==> src/rtl/ir_ctrl_pkg.sv <==
// Shared types for the IR fetch/decode/execute sequencer: opcodes, FSM states
// and instruction field positions.
package ir_ctrl_pkg;

  typedef enum logic [2:0] {
    OP_NOP = 3'b000,
    OP_LDA = 3'b001,
    OP_STA = 3'b010,
    OP_ADD = 3'b011,
    OP_JMP = 3'b100,
    OP_JZ  = 3'b101,
    OP_RSV = 3'b110,
    OP_HLT = 3'b111
  } opcode_t;

  typedef enum logic [2:0] {
    ST_IDLE   = 3'd0,
    ST_FETCH  = 3'd1,
    ST_DECODE = 3'd2,
    ST_EXEC   = 3'd3,
    ST_HALT   = 3'd4,
    ST_FAULT  = 3'd5
  } state_t;

  localparam int OPC_MSB = 7;
  localparam int OPC_LSB = 5;
  localparam int OPD_LSB = 0;

endpackage

==> src/rtl/ir_fetch_ctrl_mem_wait_timer.sv <==
// Clearable saturating wait-state counter; timeout_o flags the last wait cycle
// in which an acknowledge is still accepted.
module mem_wait_timer #(
  parameter int TIMEOUT = 15
) (
  input  logic clk,
  input  logic reset,
  input  logic clear_i,
  input  logic inc_i,
  output logic timeout_o
);

  localparam int CW = $clog2(TIMEOUT + 1);

  logic [CW-1:0] count_q, count_d;

  always_comb begin
    count_d = count_q;
    if (clear_i) begin
      count_d = '0;
    end else if (inc_i && (count_q != CW'(TIMEOUT))) begin
      count_d = count_q + CW'(1);
    end
  end

  always_ff @(posedge clk) begin
    if (reset) begin
      count_q <= '0;
    end else begin
      count_q <= count_d;
    end
  end

  // Count equals the 0-based wait cycle index, so TIMEOUT-1 is the final chance.
  assign timeout_o = (count_q >= CW'(TIMEOUT - 1));

endmodule

==> src/rtl/ir_fetch_ctrl.sv <==
// Fetch/decode/execute sequencer: owns the PC, runs the memory req/ack
// handshake, strobes the IR and accumulator, and reports halt/timeout fault.
module ir_fetch_ctrl
  import ir_ctrl_pkg::*;
#(
  parameter int ADDR_W   = 5,
  parameter int DATA_W   = 8,
  parameter int RESET_PC = 0,
  parameter int TIMEOUT  = 15
) (
  input  logic              clk,
  input  logic              reset,
  input  logic              run,
  output logic              mem_req,
  output logic [ADDR_W-1:0] mem_addr,
  output logic              mem_we,
  input  logic              mem_ack,
  output logic              ir_load,
  input  logic [DATA_W-1:0] ir_q,
  output logic              acc_load,
  output logic              alu_sel,
  input  logic              acc_zero,
  output logic [ADDR_W-1:0] pc,
  output logic              halted,
  output logic              fault,
  output logic [2:0]        state_dbg
);

  state_t            state_q, state_d;
  logic [ADDR_W-1:0] pc_q, pc_d;
  logic              mem_req_q, mem_req_d;
  logic              ack, timed_out;
  opcode_t           opcode;
  logic [ADDR_W-1:0] operand;

  assign opcode  = opcode_t'(ir_q[OPC_MSB:OPC_LSB]);
  assign operand = ir_q[OPD_LSB +: ADDR_W];

  // Handshake: mem_req rises with addr/we and all three hold until the cycle
  // mem_ack is seen high; an ack while mem_req is low carries no meaning.
  assign ack = mem_ack & mem_req_q;

  always_comb begin
    state_d  = state_q;
    pc_d     = pc_q;
    ir_load  = 1'b0;
    acc_load = 1'b0;
    alu_sel  = 1'b0;
    case (state_q)
      ST_IDLE: begin
        if (run) state_d = ST_FETCH;
      end
      ST_FETCH: begin
        if (ack) begin
          ir_load = 1'b1;
          pc_d    = pc_q + ADDR_W'(1);
          state_d = ST_DECODE;
        end else if (timed_out) begin
          state_d = ST_FAULT;
        end
      end
      ST_DECODE: begin
        case (opcode)
          OP_LDA, OP_STA, OP_ADD: state_d = ST_EXEC;
          OP_HLT:                 state_d = ST_HALT;
          OP_JMP: begin
            pc_d    = operand;
            state_d = run ? ST_FETCH : ST_IDLE;
          end
          OP_JZ: begin
            if (acc_zero) pc_d = operand;
            state_d = run ? ST_FETCH : ST_IDLE;
          end
          default: state_d = run ? ST_FETCH : ST_IDLE;
        endcase
      end
      ST_EXEC: begin
        if (ack) begin
          acc_load = (opcode == OP_LDA) || (opcode == OP_ADD);
          alu_sel  = (opcode == OP_ADD);
          state_d  = run ? ST_FETCH : ST_IDLE;
        end else if (timed_out) begin
          state_d = ST_FAULT;
        end
      end
      ST_HALT:  state_d = ST_HALT;
      ST_FAULT: state_d = ST_FAULT;
      default:  state_d = ST_IDLE;
    endcase
  end

  assign mem_req_d = (state_d == ST_FETCH) || (state_d == ST_EXEC);

  always_ff @(posedge clk) begin
    if (reset) begin
      state_q   <= ST_IDLE;
      pc_q      <= ADDR_W'(RESET_PC);
      mem_req_q <= 1'b0;
    end else begin
      state_q   <= state_d;
      pc_q      <= pc_d;
      mem_req_q <= mem_req_d;
    end
  end

  // Every state change starts a fresh wait window for the next access.
  mem_wait_timer #(
    .TIMEOUT(TIMEOUT)
  ) u_wait_timer (
    .clk      (clk),
    .reset    (reset),
    .clear_i  (state_d != state_q),
    .inc_i    (mem_req_q & ~mem_ack),
    .timeout_o(timed_out)
  );

  assign mem_req   = mem_req_q;
  assign mem_addr  = !mem_req_q ? '0 : ((state_q == ST_EXEC) ? operand : pc_q);
  assign mem_we    = mem_req_q && (state_q == ST_EXEC) && (opcode == OP_STA);
  assign pc        = pc_q;
  assign halted    = (state_q == ST_HALT);
  assign fault     = (state_q == ST_FAULT);
  assign state_dbg = state_q;

endmodule

==> config.mk <==
export PLATFORM = ihp-sg13g2
export DESIGN_NAME = ir_fetch_ctrl
export DESIGN_NICKNAME = d
export VERILOG_FILES = /design/src/rtl/ir_ctrl_pkg.sv /design/src/rtl/ir_fetch_ctrl_mem_wait_timer.sv /design/src/rtl/ir_fetch_ctrl.sv
export SDC_FILE = /design/constraint.sdc
export NUM_CORES = 1
export LEC_CHECK = 0
export BUFFER_PORTS_ARGS = -buffer_cell sg13g2_buf_2
export CORE_UTILIZATION = 48
export DETAILED_ROUTE_END_ITERATION = 6
export GPL_TIMING_DRIVEN = 0
export PLACE_DENSITY_LB_ADDON = 0.15
export SLEW_MARGIN = 10
export SYNTH_ARGS = -nofsm -noshare
export SYNTH_HDL_FRONTEND = slang
export SYNTH_SLANG_ARGS = --single-unit
==> constraint.sdc <==
create_clock -name clk -period 1.1 [get_ports clk]
set_input_delay 0.33 -clock clk [delete_from_list [all_inputs] [get_ports clk]]
set_output_delay 0.33 -clock clk [all_outputs]
set_load 0.01 [all_outputs]
==> results_dict.tcl, run 1 <==
set metrics [dict create \
    fp.dieH_um 97.3 \
    cp.depth 8 \
    n_tap_cell 0 \
    syn_to_final_growth_pct 48.2 \
    crit_family "buffers and inverters" \
    layout-drive-gt1-share 0.378 \
    die_x_um 97.3 \
    worstReg2RegEnd "u_wait_timer.count_q[2]" \
    pin_count 33 \
    maxCapViolations 0 \
    hold_slack_ns 0.287 \
    dp_cells 181 \
    syn_area_um2 1870 \
    reg2reg_slack_ns -0.27 \
    diodes 0 \
    syn_area_per_cell_um2 14.1 \
    status "finished, violations left" \
    cts_root_buf "buf_2" \
    cp_max_fo 3 \
    fin_ws_ns -0.296 \
    grt_usage 0.0721 \
    clkTransAtPathRegs_ns 0.08 \
    cp-endpoint "ir_load" \
    dr.first_iter.drc_count 113 \
    rsz0062_at_grt "true" \
    detail-route-antenna-nets 0 \
    place_area_um2 2280 \
    dieArea_um2 9470 \
    min-delay-start "reset" \
    cp_slowest_cell "dfrbpq_2" \
    wire_per_inst_um 23.0 \
    finClkSkew_ns 0.000689 \
    powerDensity_nw_per_um2 362 \
    vias 1270 \
    fillers 171 \
    io_buffers 31 \
    yosys.area.top_type "dfrbpq_1" \
    crit_required_ns 0.77 \
    grt_pass1_vias 1213 \
    fmax_mhz 716 \
    tritoncts "built" \
    violations "setup timing" \
    start_util 0.498 \
    relSlewSlack 0.928 \
    critPathKind "register to output port" \
    synthCells 132 \
    yosys.cell_types.count 32 \
    power.leakage_nw 82.7 \
    first_pass_iters 4 \
    setup_viol 20 \
    place_ws_ns -0.347 \
    worst-path-buf-inv 6 \
    reg2reg_depth 12 \
    h-tree-depth 1 \
    crit_top_cell "buf_8" \
    cts_sinks 13 \
    startpoint "state_dbg[0]" \
    maxSlewViolCount 0 \
    hold_class "input pin to register" \
    yosysSeqAreaShare 0.341 \
    ctsHoldBuffers 0 \
    timing.rr.start "state_dbg[0]" \
    fin_crit_sh 1.27 \
    period_minus_slack_ns 1.40 \
    grt_pass1_wl_um 7520 \
    clk_latency_ns 0.17 \
    final_cells 217 \
    layout.nets 231 \
    finalWeightedCongestion 0.452 \
    ys.flop_type "dfrbpq_1" \
    arrival_ns 1.07 \
    clk_path_buf_depth 2 \
    via_per_inst 5.85 \
    globalRouteOverflowTotal 0 \
    finalSetupTns_ns -4.71 \
    place.detailed.hpwl_um 3310 \
    stdcell_area_um2 2760 \
    ys_ff_latch 13 \
    ir_worst_vdd_v 0.00888 \
    worst_pin_slew_ns 0.180 \
    finalHoldViolCount 0 \
    crit_chain "buf_8 > buf_1 > buf_8 > buf_8 > buf_8 > nand2b_2 > nor3_2 > buf_2" \
    fanout_violations 0 \
    numCtsBuffers 3 \
    rows 16 \
    drc 0 \
    startpoint_type "register" \
    wl_um 4990 \
    end_kind "output port" \
    fp.coreArea_um2 3740 \
    synth_common_cells "14 x a21oi_1, 14 x nor2_1, 13 x dfrbpq_1" \
    yosys-top-cells-area "dfrbpq_1 34%, a21oi_1 6.8%, mux2_1 5.8%, nor2_1 5.4%, o21ai_1 5.4%" \
    synth_top_area_frac 0.341 \
    critPathMaxStageDelay_ns 0.22 \
    yosys_warnings 1 \
    antenna_found_initial 0 \
    grt_max_degree 9 \
]
## metal layers
metal	global-route usage	vias to the layer above	routed length [um]
Metal5	0	-	0
Metal4	0.00371	0	301
Metal3	0.0957	59	1930
Metal2	0.204	577	2760
Metal1	-	634	-
## how the worst min path moves through the flow
stage | endpoint | slack, ns | depth (start not counted)
after floorplan | u_wait_timer.count_q[3] | 0.29 | 2
after global placement | u_wait_timer.count_q[3] | 0.31 | 2
after detailed placement | u_wait_timer.count_q[3] | 0.31 | 2
after CTS | state_dbg[1] | 0.29 | 2
after global routing | state_dbg[1] | 0.29 | 2
final | state_dbg[1] | 0.29 | 2
## report_power, final
part           switching, W  internal, W
clock              0.000103    0.0000579
sequential       0.00000665     0.000646
combinational     0.0000918    0.0000952
total              0.000202     0.000799
## final cells by class
class,count,area (um2),share of cell area
multi-input combinational,106,1170,0.424
timing repair buffer,71,753,0.272
sequential,13,644,0.233
tie,13,94.3,0.0341
buffer,5,41.7,0.0151
clock buffer,3,27.2,0.00985
inverter,5,27.2,0.00985
clock inverter,1,5.44,0.00197
## per-stage QoR
stage                      util  total power, W
after floorplan               -        0.000750
after global placement    0.598        0.000790
after detailed placement  0.609        0.000800
after CTS                 0.700        0.000975
after global routing      0.738         0.00104
final                     0.738         0.00100
## cells by family (layout without fill, tap and decap cells)
group / Yosys count / after routing / synth area share
flops: 13 / 13 / 0.341
other cells: 1 / 13 / 0.00389
buf+inv: 12 / 85 / 0.0739
mux: 6 / 6 / 0.0584
simple gates: 72 / 72 / 0.379
compound gates: 28 / 28 / 0.143
## state kept, by name, indices dropped and copies added (netlist names)
name and cells:
mem_req 1, pc 5, state_dbg 3, u_wait_timer.count_q 4
## cells in the final DEF (no fill, tap or decap), types with 6 or more instances in the layout
cell and instances:
buf_2 43, buf_1 25, a21oi_1 13, tiehi 13
o21ai_1 11, and2_1 10, buf_8 10, nor2_1 9
dfrbpq_1 9, nand3_1 8, inv_1 6, nor2_2 6
mux2_1 6
## what timing repair did
action / in CTS / in global routing
setup endpoints to repair: 22 / 23
resized for setup: 30 / 22
pin swaps: 14 / 12
setup buffers: 27 / 11
Note: power is estimated with default switching activity, not from simulation.
==> inputs of run 2 (changes only) <==
Settings changed: BUFFER_PORTS_ARGS -buffer_cell sg13g2_buf_2 to unset, CORE_AREA set to 18 18 81 84, CORE_UTILIZATION 48 to unset, DIE_AREA set to 0 0 99 102, DONT_BUFFER_PORTS set to 1.
==> run 2 against run 1 <==
Critical path depth is 2 lower. Clock power is 3% higher. First-iteration DRC count is 11% higher. Register-to-register slack better by 0.03 ns. Non-clock buffer count is 45 lower. Total power is 2.7% lower. Die area is 6.6% higher. Worst setup slack better by 0.0056 ns. The flow still finishes with violations (setup timing).
==> results_dict.tcl, run 2 (synthesized netlist as in run 1, its figures left out) <==
set metrics [dict create \
    status "finished, violations left" \
    violations "setup timing" \
    numCtsBuffers 3 \
    fin_ws_ns -0.290 \
    maxCapViolations 0 \
    busiest_layer "Metal2" \
    worst-path-buf-inv 2 \
    switching_share 0.194 \
    seq_power_share 0.674 \
    rsz0062_at_grt "true" \
    hold_class "input pin to register" \
    first_pass_iters 4 \
    fin_crit_sh 1.26 \
    grt_max_degree 9 \
    cts_sinks 13 \
    grt_usage 0.0596 \
    crit_family "simple AND/OR/NAND/NOR gates" \
    worst_pin_slew_ns 0.226 \
    fp.dieH_um 102 \
    critPathKind "register to output port" \
    syn_to_final_growth_pct 28.5 \
    dr.first_iter.drc_count 125 \
    finalHoldViolCount 0 \
    largest_reg_flops 5 \
    wl_um 4500 \
    power.leakage_nw 116 \
    grt_pass1_wl_um 6460 \
    n_tap_cell 0 \
    layout.nets 186 \
    fmax_mhz 719 \
    cp_max_fo 8 \
    use_metal2 0.164 \
    maxSlewViolCount 0 \
    cts_root_buf "buf_2" \
    ir_worst_vdd_v 0.00435 \
    hold_slack_ns 0.294 \
    clkTransAtPathRegs_ns 0.08 \
    grtUsagemetal3 0.0825 \
    pwr-share-clk 0.170 \
    clk_path_buf_depth 2 \
    finalSetupTns_ns -4.66 \
    arrival_ns 1.06 \
    p_sw_w 0.000189 \
    relSlewSlack 0.910 \
    comb_power_share 0.156 \
    crit_chain "buf_16 > nor2b_2 > nand2_2 > buf_8 > mux2_1 > and2_2" \
    fillers 221 \
    crit_required_ns 0.77 \
    period_minus_slack_ns 1.39 \
    fanout_violations 0 \
    tritoncts "built" \
    dp_cells 150 \
    wire_per_inst_um 26.2 \
    drc 0 \
    start_util 0.465 \
    setup_viol 23 \
    powerDensity_nw_per_um2 407 \
    rows 17 \
    mostFrequentLayoutCell "buf_1" \
    diodes 0 \
    detail-route-antenna-nets 0 \
    layout-drive-gt1-share 0.291 \
    cp_slowest_cell "dfrbpq_2" \
    clk_latency_ns 0.18 \
    h-tree-depth 1 \
    final_cells 172 \
    dieArea_um2 10100 \
    via_per_inst 6.09 \
    grt_use_metal4 0 \
    p_int_w 0.000786 \
    startpoint_type "register" \
    critPathMaxStageDelay_ns 0.24 \
    place.detailed.hpwl_um 3040 \
    io_buffers 0 \
    pin_count 33 \
    finalWeightedCongestion 0.454 \
    vias 1047 \
    fp.coreArea_um2 4010 \
    globalRouteOverflowTotal 0 \
    antenna_found_initial 0 \
    ctsHoldBuffers 0 \
    final_cell_mix "17 x buf_1, 13 x tiehi, 12 x a21oi_1" \
    grt_pass1_vias 964 \
    end_kind "output port" \
    seqCellArea_um2 644 \
    multi_input_comb_area_um2 1180 \
    die_x_um 99 \
    finClkSkew_ns 0.00406 \
]
## run 2: cell count changes in the layout (fill, tap and decap cells not counted), sizes merged
| cell | before | now |
|---|---|---|
| buf | 79 | 34 |
## run 2: per-layer routing
metal	wire length, um	up-vias
Metal4	135	0
Metal3	1710	25
Metal5	0	-
Metal1	-	541
Metal2	2650	481
## run 2: through the flow
stage / power [W] / setup WS, ns / utilization / cell area [um2]
after floorplan: 0.000750 / -0.0269 / - / 1960
after global placement: 0.000766 / -0.175 / 0.488 / 1960
after detailed placement: 0.000772 / -0.374 / 0.499 / 2000
after CTS: 0.000960 / -0.334 / 0.569 / 2280
after global routing: 0.00101 / -0.350 / 0.598 / 2400
final: 0.000975 / -0.290 / 0.598 / 2400
## run 2: power by group through the flow
stage | combinational (W) | sequential (W) | clock, W
2_1_floorplan | 0.0000818 | 0.000668 | 0
3_3_place_gp | 0.0000952 | 0.000671 | 0
3_5_place_dp | 0.000101 | 0.000671 | 0
4_1_cts | 0.000132 | 0.000655 | 0.000173
5_1_grt | 0.000163 | 0.000656 | 0.000190
6_report | 0.000152 | 0.000657 | 0.000166
## run 2: worst paths after layout
path                              to  slack (ns)               startpoint  depth (start not counted)
min                     state_dbg[1]        0.29                    reset                          2
max reg2reg                    pc[4]       -0.24             state_dbg[0]                         10
min reg2reg  u_wait_timer.count_q[3]        0.35  u_wait_timer.count_q[3]                          2
max                      mem_addr[4]       -0.29             state_dbg[0]                          6
## run 2: timing repair
item	CTS	global route
pin swaps	13	11
cloned	0	0
resized for setup	26	19
endpoints found under the setup margin	24	24
setup buffers	15	4
## run 2: worst register-to-register path, stage by stage, from the launching register on
cell      delay (ns)
dfrbpq_2        0.24
buf_16          0.08
buf_2           0.07
buf_8           0.07
buf_8           0.06
nand2b_1        0.09
nor3_2          0.21
or2_2           0.18
buf_1           0.08
o21ai_1         0.05
a21oi_1         0.07
## run 2: area by class of cell
type	count	area share
clock inverters	1	0.00227
inverters	5	0.0114
flip-flops and latches	13	0.269
repair buffers	24	0.124
tie cells	13	0.0394
plain buffers	7	0.0522
clock buffers	3	0.0114
multi-input cells	106	0.491
==> inputs of run 3 (changes only) <==
Settings changed: MAX_ROUTING_LAYER set to Metal4.
==> run 3 against run 2 <==
Sequential power hardly changed. The flow still finishes with violations (setup timing). Critical path type unchanged. Critical path depth is the same. Global-route usage rose by 2.3 points. Count of clock-buffer cells in the layout did not move. Die area did not move.
==> results_dict.tcl, run 3 (synthesized netlist as in run 1, its figures left out) <==
set metrics [dict create \
    status "finished, violations left" \
    fp.coreArea_um2 4010 \
    via_per_inst 6.19 \
    dr.first_iter.drc_count 124 \
    reg2reg_slack_ns -0.24 \
    die_x_um 99 \
    fmax_mhz 719 \
    cts_root_buf "buf_2" \
    setup_viol 23 \
    io_buffers 0 \
    grt_max_degree 9 \
    hold_class "input pin to register" \
    fillers 221 \
    clk_latency_ns 0.18 \
    detail-route-antenna-nets 0 \
    finClkSkew_ns 0.00151 \
    crit_chain "buf_16 > nor2b_2 > nand2_2 > buf_8 > mux2_1 > and2_2" \
    dp_cells 150 \
    rows 17 \
    fp.dieH_um 102 \
    use_metal2 0.164 \
    mostFrequentLayoutCell "buf_1" \
    final_cells 172 \
    diodes 0 \
    rsz0062_at_grt "true" \
    power.leakage_nw 116 \
    numCtsBuffers 3 \
    layout-drive-gt1-share 0.291 \
    powerDensity_nw_per_um2 407 \
    violations "setup timing" \
    cts_sinks 13 \
    grt_pass1_wl_um 6490 \
    worst_pin_slew_ns 0.226 \
    globalRouteOverflowTotal 0 \
    grt_pass1_vias 983 \
    grt_usage 0.0824 \
    grtUsagemetal3 0.0832 \
    antenna_found_initial 0 \
    fin_ws_ns -0.291 \
    n_tap_cell 0 \
    syn_to_final_growth_pct 28.5 \
    end_kind "output port" \
    cp_slowest_cell "dfrbpq_2" \
    maxCapViolations 0 \
    period_minus_slack_ns 1.39 \
    timing.rr.start "state_dbg[0]" \
    clk_path_buf_depth 2 \
    dieArea_um2 10100 \
    drc 0 \
    finalSetupTns_ns -4.64 \
    arrival_ns 1.06 \
    largest_reg_flops 5 \
    cp_max_fo 8 \
    relSlewSlack 0.910 \
    clkTransAtPathRegs_ns 0.08 \
    pin_count 33 \
    finalWeightedCongestion 0.559 \
    busiest_layer "Metal2" \
    maxSlewViolCount 0 \
    ir_worst_vdd_v 0.00440 \
    finalHoldViolCount 0 \
    wire_per_inst_um 26.3 \
    worstReg2RegEnd "pc[0]" \
    stdcell_area_um2 2400 \
    wl_um 4520 \
    layout.nets 186 \
    reg2reg_depth 9 \
    place_area_um2 2000 \
    startpoint_type "register" \
    crit_required_ns 0.77 \
    critPathKind "register to output port" \
    place.detailed.hpwl_um 3040 \
    fanout_violations 0 \
    startpoint "state_dbg[0]" \
    critPathMaxStageDelay_ns 0.24 \
    hold_slack_ns 0.293 \
    cp-endpoint "mem_addr[4]" \
    vias 1065 \
    grt_use_metal4 0 \
    h-tree-depth 1 \
    fin_crit_sh 1.26 \
    tritoncts "built" \
    first_pass_iters 4 \
    ctsHoldBuffers 0 \
    final_cell_mix "17 x buf_1, 13 x tiehi, 12 x a21oi_1" \
    start_util 0.465 \
]
## run 3: per-layer routing
layer	vias up	routed length, um
Metal1	541	-
Metal2	483	2590
Metal5	-	0
Metal3	41	1730
Metal4	0	191
## run 3: how the worst min path moves through the flow
stage	start	endpoint	slack, ns	cells after the start
finish	reset	state_dbg[1]	0.29	2
CTS	ir_q[7]	state_dbg[1]	0.27	3
floorplan	u_wait_timer.count_q[3]	u_wait_timer.count_q[3]	0.29	2
detailed placement	u_wait_timer.count_q[3]	u_wait_timer.count_q[3]	0.32	2
global route	reset	state_dbg[1]	0.28	2
global placement	u_wait_timer.count_q[3]	u_wait_timer.count_q[3]	0.31	2
## run 3: layout make-up
cell class              count  area, um2  area share
multi-input cells         106       1180       0.491
clock buffers               3       27.2      0.0114
flip-flops and latches     13        644       0.269
repair buffers             24        298       0.124
inverters                   5       27.2      0.0114
clock inverters             1       5.44     0.00227
tie cells                  13       94.3      0.0394
plain buffers               7        125      0.0522
## run 3: what timing repair did
item,4_1_cts,5_1_grt
pin swaps,13,11
resized for setup,26,19
setup endpoints to repair,24,24
setup buffers,15,4
## run 3: report_power, final
part	switching (W)	internal, W
combinational	0.0000707	0.0000815
sequential	0.0000103	0.000646
clock	0.000109	0.0000580
total	0.000190	0.000786
## run 3: critical path: cells and delay by family (launching register included)
family / cells / cell delay, ns
mux: 1 / 0.13
flops: 1 / 0.24
buf+inv: 2 / 0.18
simple gates: 3 / 0.31
## run 3: through the flow
| step | power [W] | setup slack (ns) | utilization |
|---|---|---|---|
| floorplan | 0.000750 | -0.0269 | - |
| global placement | 0.000766 | -0.175 | 0.488 |
| detailed placement | 0.000772 | -0.374 | 0.499 |
| CTS | 0.000960 | -0.334 | 0.569 |
| global route | 0.00101 | -0.350 | 0.598 |
| finish | 0.000976 | -0.291 | 0.598 |
